--- config.mk ---
export PLATFORM = asap7
export DESIGN_NAME = regfile_write_ctrl_flat
export DESIGN_NICKNAME = d
export VERILOG_FILES = /design/src/rtl/regfile_write_ctrl_if.sv /design/src/rtl/regfile_write_ctrl.sv /design/src/flat_wrapper.sv
export SDC_FILE = /design/constraint.sdc
export NUM_CORES = 1
export LEC_CHECK = 0
export BUFFER_PORTS_ARGS = -buffer_cell BUFx3_ASAP7_75t_R
export CAP_MARGIN = 5
export CORE_ASPECT_RATIO = 1.5
export CORE_MARGIN = 1.5
export CORE_UTILIZATION = 50
export CORNER = TC
export CTS_BUF_LIST = BUFx16f_ASAP7_75t_R
export CTS_CLUSTER_DIAMETER = 10
export DETAILED_ROUTE_END_ITERATION = 8
export GPL_TIMING_DRIVEN = 0
export PLACE_DENSITY = 0.68
export SLEW_MARGIN = 10
export SYNTH_ARGS = -nofsm -noshare
export SYNTH_HDL_FRONTEND = slang
export SYNTH_SLANG_ARGS = --single-unit
--- constraint.sdc ---
# times in ps, capacitances in fF
create_clock -name clk -period 560 [get_ports clk]
set_clock_uncertainty 5 [all_clocks]
set_input_delay 168 -clock clk [delete_from_list [all_inputs] [get_ports clk]]
set_output_delay 168 -clock clk [all_outputs]
set_load 1 [all_outputs]
--- src/rtl/regfile_write_ctrl_if.sv ---
// Write-request / storage-drive / hazard-query bundle for regfile_write_ctrl.
// The master side issues requests and queries; the slave side is the controller.
interface regfile_write_ctrl_if #(
    parameter int unsigned NUM_REGS = 32,
    parameter int unsigned DATA_W   = 64,
    parameter int unsigned ADDR_W   = 5
);
    logic                req_valid;
    logic                req_ready;
    logic [ADDR_W-1:0]   req_addr;
    logic [DATA_W-1:0]   req_data;
    logic [NUM_REGS-1:0] we_onehot;
    logic [DATA_W-1:0]   wr_data;
    logic [ADDR_W-1:0]   qry_addr;
    logic                qry_hit;
    logic                busy;
    logic                err_addr;

    modport master (
        output req_valid, req_addr, req_data, qry_addr,
        input  req_ready, we_onehot, wr_data, qry_hit, busy, err_addr
    );

    modport slave (
        input  req_valid, req_addr, req_data, qry_addr,
        output req_ready, we_onehot, wr_data, qry_hit, busy, err_addr
    );
endinterface

--- src/rtl/regfile_write_ctrl.sv ---
// Register-file write-port controller: queues write requests, drains one per cycle into a
// registered one-hot write-enable plus data bus, and answers "write to X still in flight?".
module regfile_write_ctrl #(
    parameter int unsigned NUM_REGS = 32,
    parameter int unsigned DATA_W   = 64,
    parameter int unsigned ADDR_W   = 5,
    parameter int unsigned DEPTH    = 4,
    parameter int unsigned ZERO_REG = 31
) (
    input logic            clk,
    input logic            reset,
    regfile_write_ctrl_if.slave bus
);
    localparam int unsigned PTR_W = $clog2(DEPTH);
    localparam int unsigned CNT_W = $clog2(DEPTH + 1);

    logic [ADDR_W-1:0]   mem_addr_q [DEPTH];
    logic [ADDR_W-1:0]   mem_addr_d [DEPTH];
    logic [DATA_W-1:0]   mem_data_q [DEPTH];
    logic [DATA_W-1:0]   mem_data_d [DEPTH];
    logic [PTR_W-1:0]    wr_ptr_q, wr_ptr_d;
    logic [PTR_W-1:0]    rd_ptr_q, rd_ptr_d;
    logic [CNT_W-1:0]    count_q, count_d;
    logic [NUM_REGS-1:0] we_onehot_q, we_onehot_d;
    logic [DATA_W-1:0]   wr_data_q, wr_data_d;
    logic                err_addr_q, err_addr_d;

    logic              in_range;
    logic              push_acc;
    logic              push;
    logic              pop;
    logic [ADDR_W-1:0] head_addr;
    logic [ADDR_W-1:0] zero_addr;

    assign zero_addr     = ADDR_W'(ZERO_REG);
    assign bus.req_ready = (count_q < CNT_W'(DEPTH));
    assign in_range      = (32'(bus.req_addr) < NUM_REGS);
    assign push_acc      = bus.req_valid && bus.req_ready;
    // Out-of-range requests complete the handshake but never enter the queue.
    assign push          = push_acc && in_range;
    assign pop           = (count_q != '0);
    assign head_addr     = mem_addr_q[rd_ptr_q];

    always_comb begin
        mem_addr_d  = mem_addr_q;
        mem_data_d  = mem_data_q;
        wr_ptr_d    = wr_ptr_q;
        rd_ptr_d    = rd_ptr_q;
        count_d     = count_q;
        we_onehot_d = '0;
        wr_data_d   = wr_data_q;
        err_addr_d  = err_addr_q | (push_acc && !in_range);

        if (push) begin
            mem_addr_d[wr_ptr_q] = bus.req_addr;
            mem_data_d[wr_ptr_q] = bus.req_data;
            wr_ptr_d             = wr_ptr_q + PTR_W'(1);
        end

        if (pop) begin
            rd_ptr_d  = rd_ptr_q + PTR_W'(1);
            wr_data_d = mem_data_q[rd_ptr_q];
            if (head_addr != zero_addr) begin
                we_onehot_d = NUM_REGS'(1) << head_addr;
            end
        end

        unique case ({push, pop})
            2'b10:   count_d = count_q + CNT_W'(1);
            2'b01:   count_d = count_q - CNT_W'(1);
            default: count_d = count_q;
        endcase
    end

    // Entry i is live when its distance from the read pointer is below count.
    always_comb begin
        logic             hit;
        logic [PTR_W-1:0] offset;
        hit    = 1'b0;
        offset = '0;
        for (int unsigned i = 0; i < DEPTH; i++) begin
            offset = PTR_W'(i) - rd_ptr_q;
            if ((CNT_W'(offset) < count_q) && (mem_addr_q[i] == bus.qry_addr)) begin
                hit = 1'b1;
            end
        end
        for (int unsigned i = 0; i < NUM_REGS; i++) begin
            if (we_onehot_q[i] && (32'(bus.qry_addr) == i)) begin
                hit = 1'b1;
            end
        end
        bus.qry_hit = hit && (bus.qry_addr != zero_addr);
    end

    assign bus.we_onehot = we_onehot_q;
    assign bus.wr_data   = wr_data_q;
    assign bus.err_addr  = err_addr_q;
    assign bus.busy      = (count_q != '0) || (|we_onehot_q);

    always_ff @(posedge clk) begin
        if (reset) begin
            for (int unsigned i = 0; i < DEPTH; i++) begin
                mem_addr_q[i] <= '0;
                mem_data_q[i] <= '0;
            end
            wr_ptr_q    <= '0;
            rd_ptr_q    <= '0;
            count_q     <= '0;
            we_onehot_q <= '0;
            wr_data_q   <= '0;
            err_addr_q  <= 1'b0;
        end else begin
            mem_addr_q  <= mem_addr_d;
            mem_data_q  <= mem_data_d;
            wr_ptr_q    <= wr_ptr_d;
            rd_ptr_q    <= rd_ptr_d;
            count_q     <= count_d;
            we_onehot_q <= we_onehot_d;
            wr_data_q   <= wr_data_d;
            err_addr_q  <= err_addr_d;
        end
    end
endmodule

--- src/flat_wrapper.sv ---
// flat-port wrapper written by rule: the top's interface ports become plain ports
module regfile_write_ctrl_flat 
#(
    parameter int unsigned NUM_REGS = 32,
    parameter int unsigned DATA_W   = 64,
    parameter int unsigned ADDR_W   = 5,
    parameter int unsigned DEPTH    = 4,
    parameter int unsigned ZERO_REG = 31
)
  (clk, reset, bus_req_valid, bus_req_addr, bus_req_data, bus_qry_addr, bus_req_ready, bus_we_onehot, bus_wr_data, bus_qry_hit, bus_busy, bus_err_addr);
  regfile_write_ctrl_if #(.NUM_REGS(NUM_REGS), .DATA_W(DATA_W), .ADDR_W(ADDR_W)) bus_i ();
  input logic clk;
  input logic reset;
  input wire logic [$bits(bus_i.req_valid)-1:0] bus_req_valid;
  input wire logic [$bits(bus_i.req_addr)-1:0] bus_req_addr;
  input wire logic [$bits(bus_i.req_data)-1:0] bus_req_data;
  input wire logic [$bits(bus_i.qry_addr)-1:0] bus_qry_addr;
  output wire logic [$bits(bus_i.req_ready)-1:0] bus_req_ready;
  output wire logic [$bits(bus_i.we_onehot)-1:0] bus_we_onehot;
  output wire logic [$bits(bus_i.wr_data)-1:0] bus_wr_data;
  output wire logic [$bits(bus_i.qry_hit)-1:0] bus_qry_hit;
  output wire logic [$bits(bus_i.busy)-1:0] bus_busy;
  output wire logic [$bits(bus_i.err_addr)-1:0] bus_err_addr;
  assign bus_i.req_valid = bus_req_valid;
  assign bus_i.req_addr = bus_req_addr;
  assign bus_i.req_data = bus_req_data;
  assign bus_i.qry_addr = bus_qry_addr;
  assign bus_req_ready = bus_i.req_ready;
  assign bus_we_onehot = bus_i.we_onehot;
  assign bus_wr_data = bus_i.wr_data;
  assign bus_qry_hit = bus_i.qry_hit;
  assign bus_busy = bus_i.busy;
  assign bus_err_addr = bus_i.err_addr;
  regfile_write_ctrl #(.NUM_REGS(NUM_REGS), .DATA_W(DATA_W), .ADDR_W(ADDR_W), .DEPTH(DEPTH), .ZERO_REG(ZERO_REG)) u_core (.clk(clk), .reset(reset), .bus(bus_i));
endmodule
## Word-level counts from Yosys, hierarchy flattened

Index checks and enable logic that the tools add are counted.

- Equality and inequality tests: 39
- Shifts and indexed selects: 1
- Add/sub/neg operators: 8
- Muxes and demuxes: 49
- Bitwise gates (word level): 4
- Reductions and logical operators: 45
- $lt $le $gt $ge: 8

Operators with widths:

| operator | number |
|---|---|
| $bwmux 256 | 1 |
| $mux 64 | 3 |
| $bmux 64 s2 | 1 |
| $demux 64 s2 | 1 |
| $eq 5x5->1 const B | 16 |
| $eq 5x4->1 const B | 8 |
| $logic_and 1x1->1 | 39 |
| $mux 1 | 36 |
| $reduce_or 32->1 | 1 |
| $shl 1x5->32 const A | 1 |
| $bwmux 20 | 1 |
| $eq 5x3->1 const B | 4 |
| $eq 5x5->1 | 4 |
| $mux 5 | 3 |
| $lt 2x3->1 | 4 |
| $bmux 5 s2 | 1 |
| $demux 5 s2 | 1 |
| $eq 5x2->1 const B | 2 |
| $ne 5x5->1 const B | 2 |
| $ge 3x3->1 const B | 2 |
| $not 2->3 | 2 |
| $pmux 3 s2 | 1 |
| $eq 5x1->1 const B | 1 |
| $logic_not 5->1 | 1 |
| other kinds (14) | 18 |

- Output and inout bits: 100
- Word-level logic and storage cells: 167
- Input port bits: 77
- Flip-flop bits (word level): 379

## Longest topological paths before layout

Gate-level depths: netlist of the first run.

- Depth after elaboration: 40
- Gate-level depth with buffers: 8
- Gate-level depth less buffers: 7

## Least setup slack after synthesis of the first run

Ideal clock, no wire load.

- Path type: in2out
- From: input bus_qry_addr[0]
- To: output bus_qry_hit
- Path buffers: 2
- Slack: 24.2 ps
- Stages on the path: 8
- Arrival time: 362.8 ps
- Data required time: 387.0 ps
- Cells stage by stage: BUFx6f -> BUFx4f -> OA211x2 -> INVx1 -> AND5x1 -> AND5x1 -> AO21x1 -> AOI21x1

- Cells in the longest elaborated chain, start to end: 39
- Elaborated cells between the ends (all ways): 110
- Those cells by class: eq/ne: 36; mux: 36; reduce/logical: 38

RTL lines:

| item | RTL line | source |
|---|---|---|
| start, declared | flat_wrapper.sv:17 | `input wire logic [$bits(bus_i.qry_addr)-1:0] bus_qry_addr;` |
| $eq 5x5->1 | regfile_write_ctrl.sv:83 | `if ((CNT_W'(offset) < count_q) && (mem_addr_q[i] == bus.qry_addr)) begin` |
| $logic_and 1x1->1 | regfile_write_ctrl.sv:83 |  |
| $mux 1 (4 in series) | regfile_write_ctrl.sv:83 |  |
| $mux 1 (32 in series) | regfile_write_ctrl.sv:88 | `if (we_onehot_q[i] && (32'(bus.qry_addr) == i)) begin` |
| $logic_and 1x1->1 (*) | regfile_write_ctrl.sv:92 | `bus.qry_hit = hit && (bus.qry_addr != zero_addr);` |
| end, declared | flat_wrapper.sv:21 | `output wire logic [$bits(bus_i.qry_hit)-1:0] bus_qry_hit;` |

Mark *: on every way between the ends. The rest lies on a longest branch, timed or not.

## Final worst setup path of the first run

- From: input bus_qry_addr[1]
- To: output bus_qry_hit

Same word-level chain as after synthesis.

==> metrics.txt, run 1 <==
cell-internal power=0.00134 W; Synth Instances=~2,000; H-tree levels=1; max-cap violations=0; FMAX=around 1.8 GHz; Worst Hold Class=reg2reg; dominant cells by area after synthesis=DFFHQNx1, OA211x2, NAND2x1, INVx1, BUFx2; Initial Util=roughly 50%; simple-gate share of the synthesized area=between 10% and 20%; vias per inst=7.89; Reg2Reg Setup Slack=roughly 240 ps; Crit Path Class=in2out; largest family of logic cells by synthesized area=compound AO/OA/AOI/OAI gates; clk slew on worst S/H paths=17 ps; first-pass GRT wire length=around 9.4 mm; Final Hold Fails=0; pwr/cell area=between 6000 and 7000 nW/um^2; Worst path most repeated cell=OR4x1; CP Launch Type=primary input; cell accounting for the most synthesized area=DFFHQNx1; Syn-to-layout area delta=12.2%; Final Wtd Congestion=0.577; Max VDD drop=approximately 2800 uV; Largest stage delay, worst path=between 40 and 50 ps; CTS tree=built; Initial DRC Count=roughly 500; Seq pwr share=approximately half; Final setup violation count=1; WP data required=between 300 and 400 ps; Leak Pwr=~270 nW; post-route cell area=approximately 280 sq um; min Tclk post-route=~560 ps; CP max stage cell=OR4x1; status=complete, but fails checks; worst path bufs/invs=2; CP cell instances=BUFx12f, XNOR2x2, OR4x1, OR4x1, AND4x1, OA211x2, AOI21x1, BUFx3; Psw=between 0.0004 and 0.0005 W; Synth top area share=43.9%; share of layout cells above drive strength 1=around 43%; total clock buffers created by CTS=20; final wirelength=6.32 mm; Final nets=about 2,200; Worst-Skew Late Latency=76 ps; Die ar.=roughly 650 sq um; CTS root buffer=BUFx16f; Core Footprint=about 500 sq um; standard-cell row count=101; Clk pwr share=between 30% and 40%; hpwl dp=between 4 and 5 mm; endpoint type of the worst setup path=output pin; Avg Cell Area, Syn=0.129 sq um; routed vias=approximately 19,000; WL/cell=2.68 microns; critical path arrival=just under 400 ps; Hold Buf Count CTS=0; port bufs=approximately 170; Post-DRT Antenna Nets=0; vias in the first global route=17,011; I/O Pins=around 180; yosys warns=1; Slew Viols, Final=0; most frequent cells in the layout=OA211x2, DFFHQNx1, NAND2x1; largest net degree at the start of global routing=27; Die Span X=21.3 microns; post-synthesis instance area=approximately 250 sq um; placed cell area=roughly 270 sq um; post-synthesis compound-gate area fraction=roughly 26%; synth unique cells=31; Residual DRC=0; final worst path period share=101%; CTS Buffer Depth=3; xor/xnor share of the synthesized area=around 1.4%; post-synthesis sequential area ratio=between 40% and 50%; adder-cell share of the synthesized area=0.104%; Sw Ratio=26.4%; setup ws final=-4.73 ps; Top Family by Delay on Critical Path=simple AND/OR/NAND/NOR gates; worst-path fanout max=7; total grt overflow=0; Global Route Usage Sum=11.2%; number of synthesized register bits=approximately 380; pre-CTS setup slack=-21.8 ps; RSZ-0062 raised after global routing=yes; Least-Margin Pin Slew=roughly 70 ps; # diodes=0; commonest non-fill, non-tap cell in the layout=OA211x2; Comb pwr share=18.5%; 1st-pass router iterations=5; Die H=about 30 microns; Max-slew headroom=approximately 78%; failing checks=negative setup slack; Clock Sinks=roughly 380
Yosys cell counts:
master,instances
OA211x2,476
DFFHQNx1,379
NAND2x1,351
INVx1,248
BUFx2,148
AO21x1,89
OR3x1,77
AND2x2,32
BUFx3,24
XNOR2x2,21
AND3x1,18
AND4x1,14
OR4x1,10
OR2x2,8
NOR2x1,7
AND5x1,6
BUFx6f,6
OAI21x1,6
INVx2,4
OR5x1,4
OA21x2,3
AOI21x1,2
BUFx4f,2
MAJx2,2
NOR3x1,2
OA22x2,2
AND3x2,1
AO221x1,1
AO22x1,1
TIELOx1,1
XNOR2x1,1
flip-flops by register name (all words and copies together), names as in the netlist:
signal,flops
u_core.count_q,3
u_core.mem_addr_q,20
u_core.bus.wr_data,64
u_core.bus.we_onehot,32
u_core.rd_ptr_q,2
u_core.mem_data_q,256
u_core.wr_ptr_q,2
what timing repair did:
item                                    CTS  global route
endpoints found under the setup margin    1             1
setup buffers                             3             0
pin swaps                                11            12
resized for setup                        14             5
cloned                                    1             0
per-layer routing:
layer / wire, microns / global-route usage [%] / up-vias
M1: - / - / 7047
M2: 2270 / 24.0 / 10195
M3: 3280 / 25.0 / 1198
M4: 600 / 2.92 / 178
M5: 172 / 2.31 / 4
M6: 1 / 0 / 2
M7: 1 / 0 / -
final timing paths:
| check | cells past startpoint | from | to |
|---|---|---|---|
| max | 8 | bus_qry_addr[1] | bus_qry_hit |
| max reg2reg | 7 | u_core.count_q[2] | u_core.mem_data_q[50] |
| min | 2 | u_core.bus.wr_data[59] | u_core.bus.wr_data[59] |
| min reg2reg | 2 | u_core.bus.wr_data[59] | u_core.bus.wr_data[59] |
worst min-delay path, cell delays in order (launching register included):
cell,delay (ps)
DFFHQNx1,49
INVx1,10
OA211x2,30
power by group through the flow:
stage / clock [W] / sequential (W) / combinational [W]
after floorplan: 0 / 0.000924 / 0.000254
after global placement: 0 / 0.000927 / 0.000329
after detailed placement: 0 / 0.000927 / 0.000331
after CTS: 0.000591 / 0.000900 / 0.000335
after global routing: 0.000613 / 0.000899 / 0.000352
final: 0.000588 / 0.000898 / 0.000336
per-stage QoR:
| step | power, W | setup TNS, ps | util (%) | hold slack [ps] | cells |
|---|---|---|---|---|---|
| floorplan | 0.00118 | 0 | - | 64.9 | 1947 |
| global placement | 0.00126 | -21.4 | 54.6 | 70.9 | 2321 |
| detailed placement | 0.00126 | -21.8 | 54.6 | 70.9 | 2321 |
| CTS | 0.00183 | -6.08 | 56.5 | 71.1 | 2360 |
| global route | 0.00186 | -9.26 | 56.6 | 71.8 | 2359 |
| finish | 0.00182 | -4.73 | 56.6 | 70.9 | 2359 |
cell type report:
type / instances / area [sq um]
buffer: 179 / 14.4
clock buffer: 24 / 7.70
clock inverter: 11 / 0.802
fill: 2635 / 217
inverter: 252 / 11.1
multi-input combinational: 1134 / 116
sequential: 379 / 111
tap: 202 / 5.89
tie: 2 / 0.0875
timing repair buffer: 176 / 15.8
cell families after synthesis:
| kind of cell | count (synthesis) |
|---|---|
| buffers and inverters | 432 |
| other | 1 |
| AOI/OAI and AO/OA | 580 |
| DFF | 379 |
| adders and majority gates | 2 |
| and+or+nand+nor | 530 |
| xor gates and xnor gates | 22 |
(Power assumes the default switching activity.)
==> inputs of run 2 (changes only) <==
--- a/config.mk
+++ b/config.mk
@@ -5,7 +5,7 @@
 export SDC_FILE = /design/constraint.sdc
 export NUM_CORES = 1
 export LEC_CHECK = 0
-export BUFFER_PORTS_ARGS = -buffer_cell BUFx3_ASAP7_75t_R
+export BUFFER_PORTS_ARGS = -buffer_cell BUFx2_ASAP7_75t_R
 export CAP_MARGIN = 5
 export CORE_ASPECT_RATIO = 1.5
 export CORE_MARGIN = 1.5
==> run 2 against run 1 <==
Against the previous run:
- the run still ends with negative setup slack unresolved
- sequential share of layout area up 0.50 points
- critical path depth rose by 1
- largest cell class unchanged
- non-clock buffer count up 1
- utilization decreased by 0.71 points
- global-route usage hardly changed
- die area is the same
- cell count about the same
- largest power group unchanged
- wire length decreased by 0.28%
- flip-flop and latch count unchanged
==> metrics.txt, run 2 (same netlist as run 1, synthesis figures left out) <==
Hold Buf Count CTS=0 (unchanged); Least-Margin Pin Slew=75.1 ps (was 71.8 ps); r2r endpoint=u_core.bus.wr_data[30] (was u_core.mem_data_q[50]); final worst path period share=101% (about the same); Global Route Usage Sum=11.2% (about the same); first-pass GRT wire length=9.40 mm (was 9.42 mm); Final setup violation count=1 (unchanged); Worst R2R Path Depth=7 (unchanged); FF-to-FF Start=u_core.rd_ptr_q[0] (was u_core.count_q[2]); Final Wtd Congestion=0.577 (about the same); port bufs=172 (unchanged); total grt overflow=0 (unchanged); Leak Pwr=261 nW (was 271 nW); post-route cell area=279 sq um (was 282 sq um); clk slew on worst S/H paths=17 ps (about the same); total clock buffers created by CTS=20 (unchanged); Residual DRC=0 (unchanged); CTS tree=built (unchanged); Reg2Reg Setup Slack=238 ps (was 236 ps); hpwl dp=4.62 mm (was 4.64 mm); Core Footprint=499 sq um (unchanged); Clock Sinks=379 (unchanged); Biggest register=u_core.mem_data_q (unchanged); CTS root buffer=BUFx16f (unchanged); Worst-Skew Late Latency=75 ps (was 76 ps); min Tclk post-route=565 ps (about the same); standard-cell row count=101 (unchanged); M2 wire length=2.25 mm (was 2.27 mm); 1st-pass router iterations=4 (was 5); CTS Buffer Depth=3 (unchanged); endpoint type of the worst setup path=output pin (unchanged); critical path arrival=392 ps (about the same); routed vias=18,490 (was 18,624); Syn-to-layout area delta=10.8% (was 12.2%); Initial Util=50.4% (unchanged); worst-path fanout max=10 (was 7); failing checks=negative setup slack (unchanged); Post-DRT Antenna Nets=0 (unchanged); share of layout cells above drive strength 1=43.4% (was 43.5%); FMAX=1.77 GHz (about the same); CP Launch Type=primary input (unchanged); crit path to=bus_qry_hit (unchanged); Final nets=2,222 (was 2,221); placed cell area=270 sq um (was 273 sq um); WP data required=387 ps (about the same); Worst Hold Class=reg2reg (unchanged); setup ws final=-5.48 ps (was -4.73 ps); max reg flops=256 (unchanged); pre-CTS setup slack=-25.8 ps (was -21.8 ps); RSZ-0062 raised after global routing=yes (unchanged); pwr/cell area=6380 nW/um^2 (was 6460 nW/um^2); most frequent cells in the layout=OA211x2, DFFHQNx1, NAND2x1 (unchanged); Slew Viols, Final=0 (unchanged); Die Span X=21.3 microns (unchanged); final wirelength=6.30 mm (was 6.32 mm); Final Hold Fails=0 (unchanged); CP Launch Point=bus_qry_addr[2] (was bus_qry_addr[1]); Die H=30.5 microns (unchanged); Crit Path Class=in2out (unchanged); H-tree levels=1 (unchanged); Max-slew headroom=76.5% (was 77.5%); Max VDD drop=4090 uV (was 2830 uV); WL/cell=2.67 microns (was 2.68 microns); routed wire length on M4=584 microns (was 600 microns); I/O Pins=177 (unchanged); vias in the first global route=17,064 (was 17,011); Initial DRC Count=432 (was 512); Hold Crit Start=u_core.bus.wr_data[53] (was u_core.bus.wr_data[59]); commonest non-fill, non-tap cell in the layout=OA211x2 (unchanged); vias per inst=7.84 (was 7.89); status=complete, but fails checks (unchanged); # diodes=0 (unchanged); wire length on M3=3.28 mm (about the same); max-cap violations=0 (unchanged); largest net degree at the start of global routing=25 (was 27); Final TNS setup=-5.48 ps (was -4.73 ps); Die ar.=650 sq um (unchanged)
==> run 2: cell count changes in the layout (fill, tap and decap cells not counted), sizes merged <==
cell / change
BUF: -1
==> run 2: cell type report <==
class                      instances  area, sq um
clock buffer                      22         7.06
sequential                       379          111
fill                            2565          220
tap                              202         5.89
inverter                         252         11.1
clock inverter                    11        0.627
buffer                           180         14.3
multi-input combinational       1134          116
timing repair buffer             176         13.2
tie                                2       0.0875
==> run 2: per-stage QoR <==
stage | total power [W] | hold WS (ps) | cells | util [%]
after floorplan | 0.00118 | 64.9 | 1947 | -
after global placement | 0.00125 | 70.5 | 2321 | 54.1
after detailed placement | 0.00125 | 70.5 | 2321 | 54.1
after CTS | 0.00178 | 71.0 | 2358 | 55.9
after global routing | 0.00182 | 71.7 | 2358 | 55.9
final | 0.00178 | 70.5 | 2358 | 55.9
==> run 2: worst min-delay path by stage <==
stage / endpoint / slack [ps] / cells after the start
finish: u_core.bus.wr_data[53] / 70 / 2
global route: u_core.bus.wr_data[26] / 72 / 2
CTS: u_core.bus.wr_data[24] / 71 / 2
detailed placement: u_core.bus.wr_data[11] / 71 / 2
global placement: u_core.bus.wr_data[61] / 70 / 2
floorplan: u_core.wr_ptr_q[1] / 65 / 2
==> run 2: power breakdown <==
| group | switching [W] | leakage, nW | internal, W |
|---|---|---|---|
| clock network | 0.000277 | 11.8 | 0.000276 |
| logic | 0.000166 | 165 | 0.000163 |
| registers | 0.0000288 | 84.2 | 0.000870 |
| total | 0.000471 | 261 | 0.00131 |
==> run 2: timing repair <==
action	4_1_cts	5_1_grt
gates cloned	2	0
setup buffers	2	0
endpoints found under the setup margin	1	1
pin swaps	12	1
gates resized for setup	15	1
==> run 2: routing by layer <==
metal / vias up / track usage (%) / share of wire, %
M5: 2 / 2.48 / 2.9
M4: 155 / 2.31 / 9.3
M2: 10182 / 24.2 / 36
M6: 2 / 0 / 0
M1: 7047 / - / -
M3: 1102 / 25.1 / 52
M7: - / 0 / 0
==> run 2: critical path: stages <==
cell	delay [ps]
BUFx12f	13
BUFx12f	17
BUFx3	26
XNOR2x2	38
OR4x1	37
AND4x1	23
OA211x2	38
AOI21x1	12
BUFx3	18
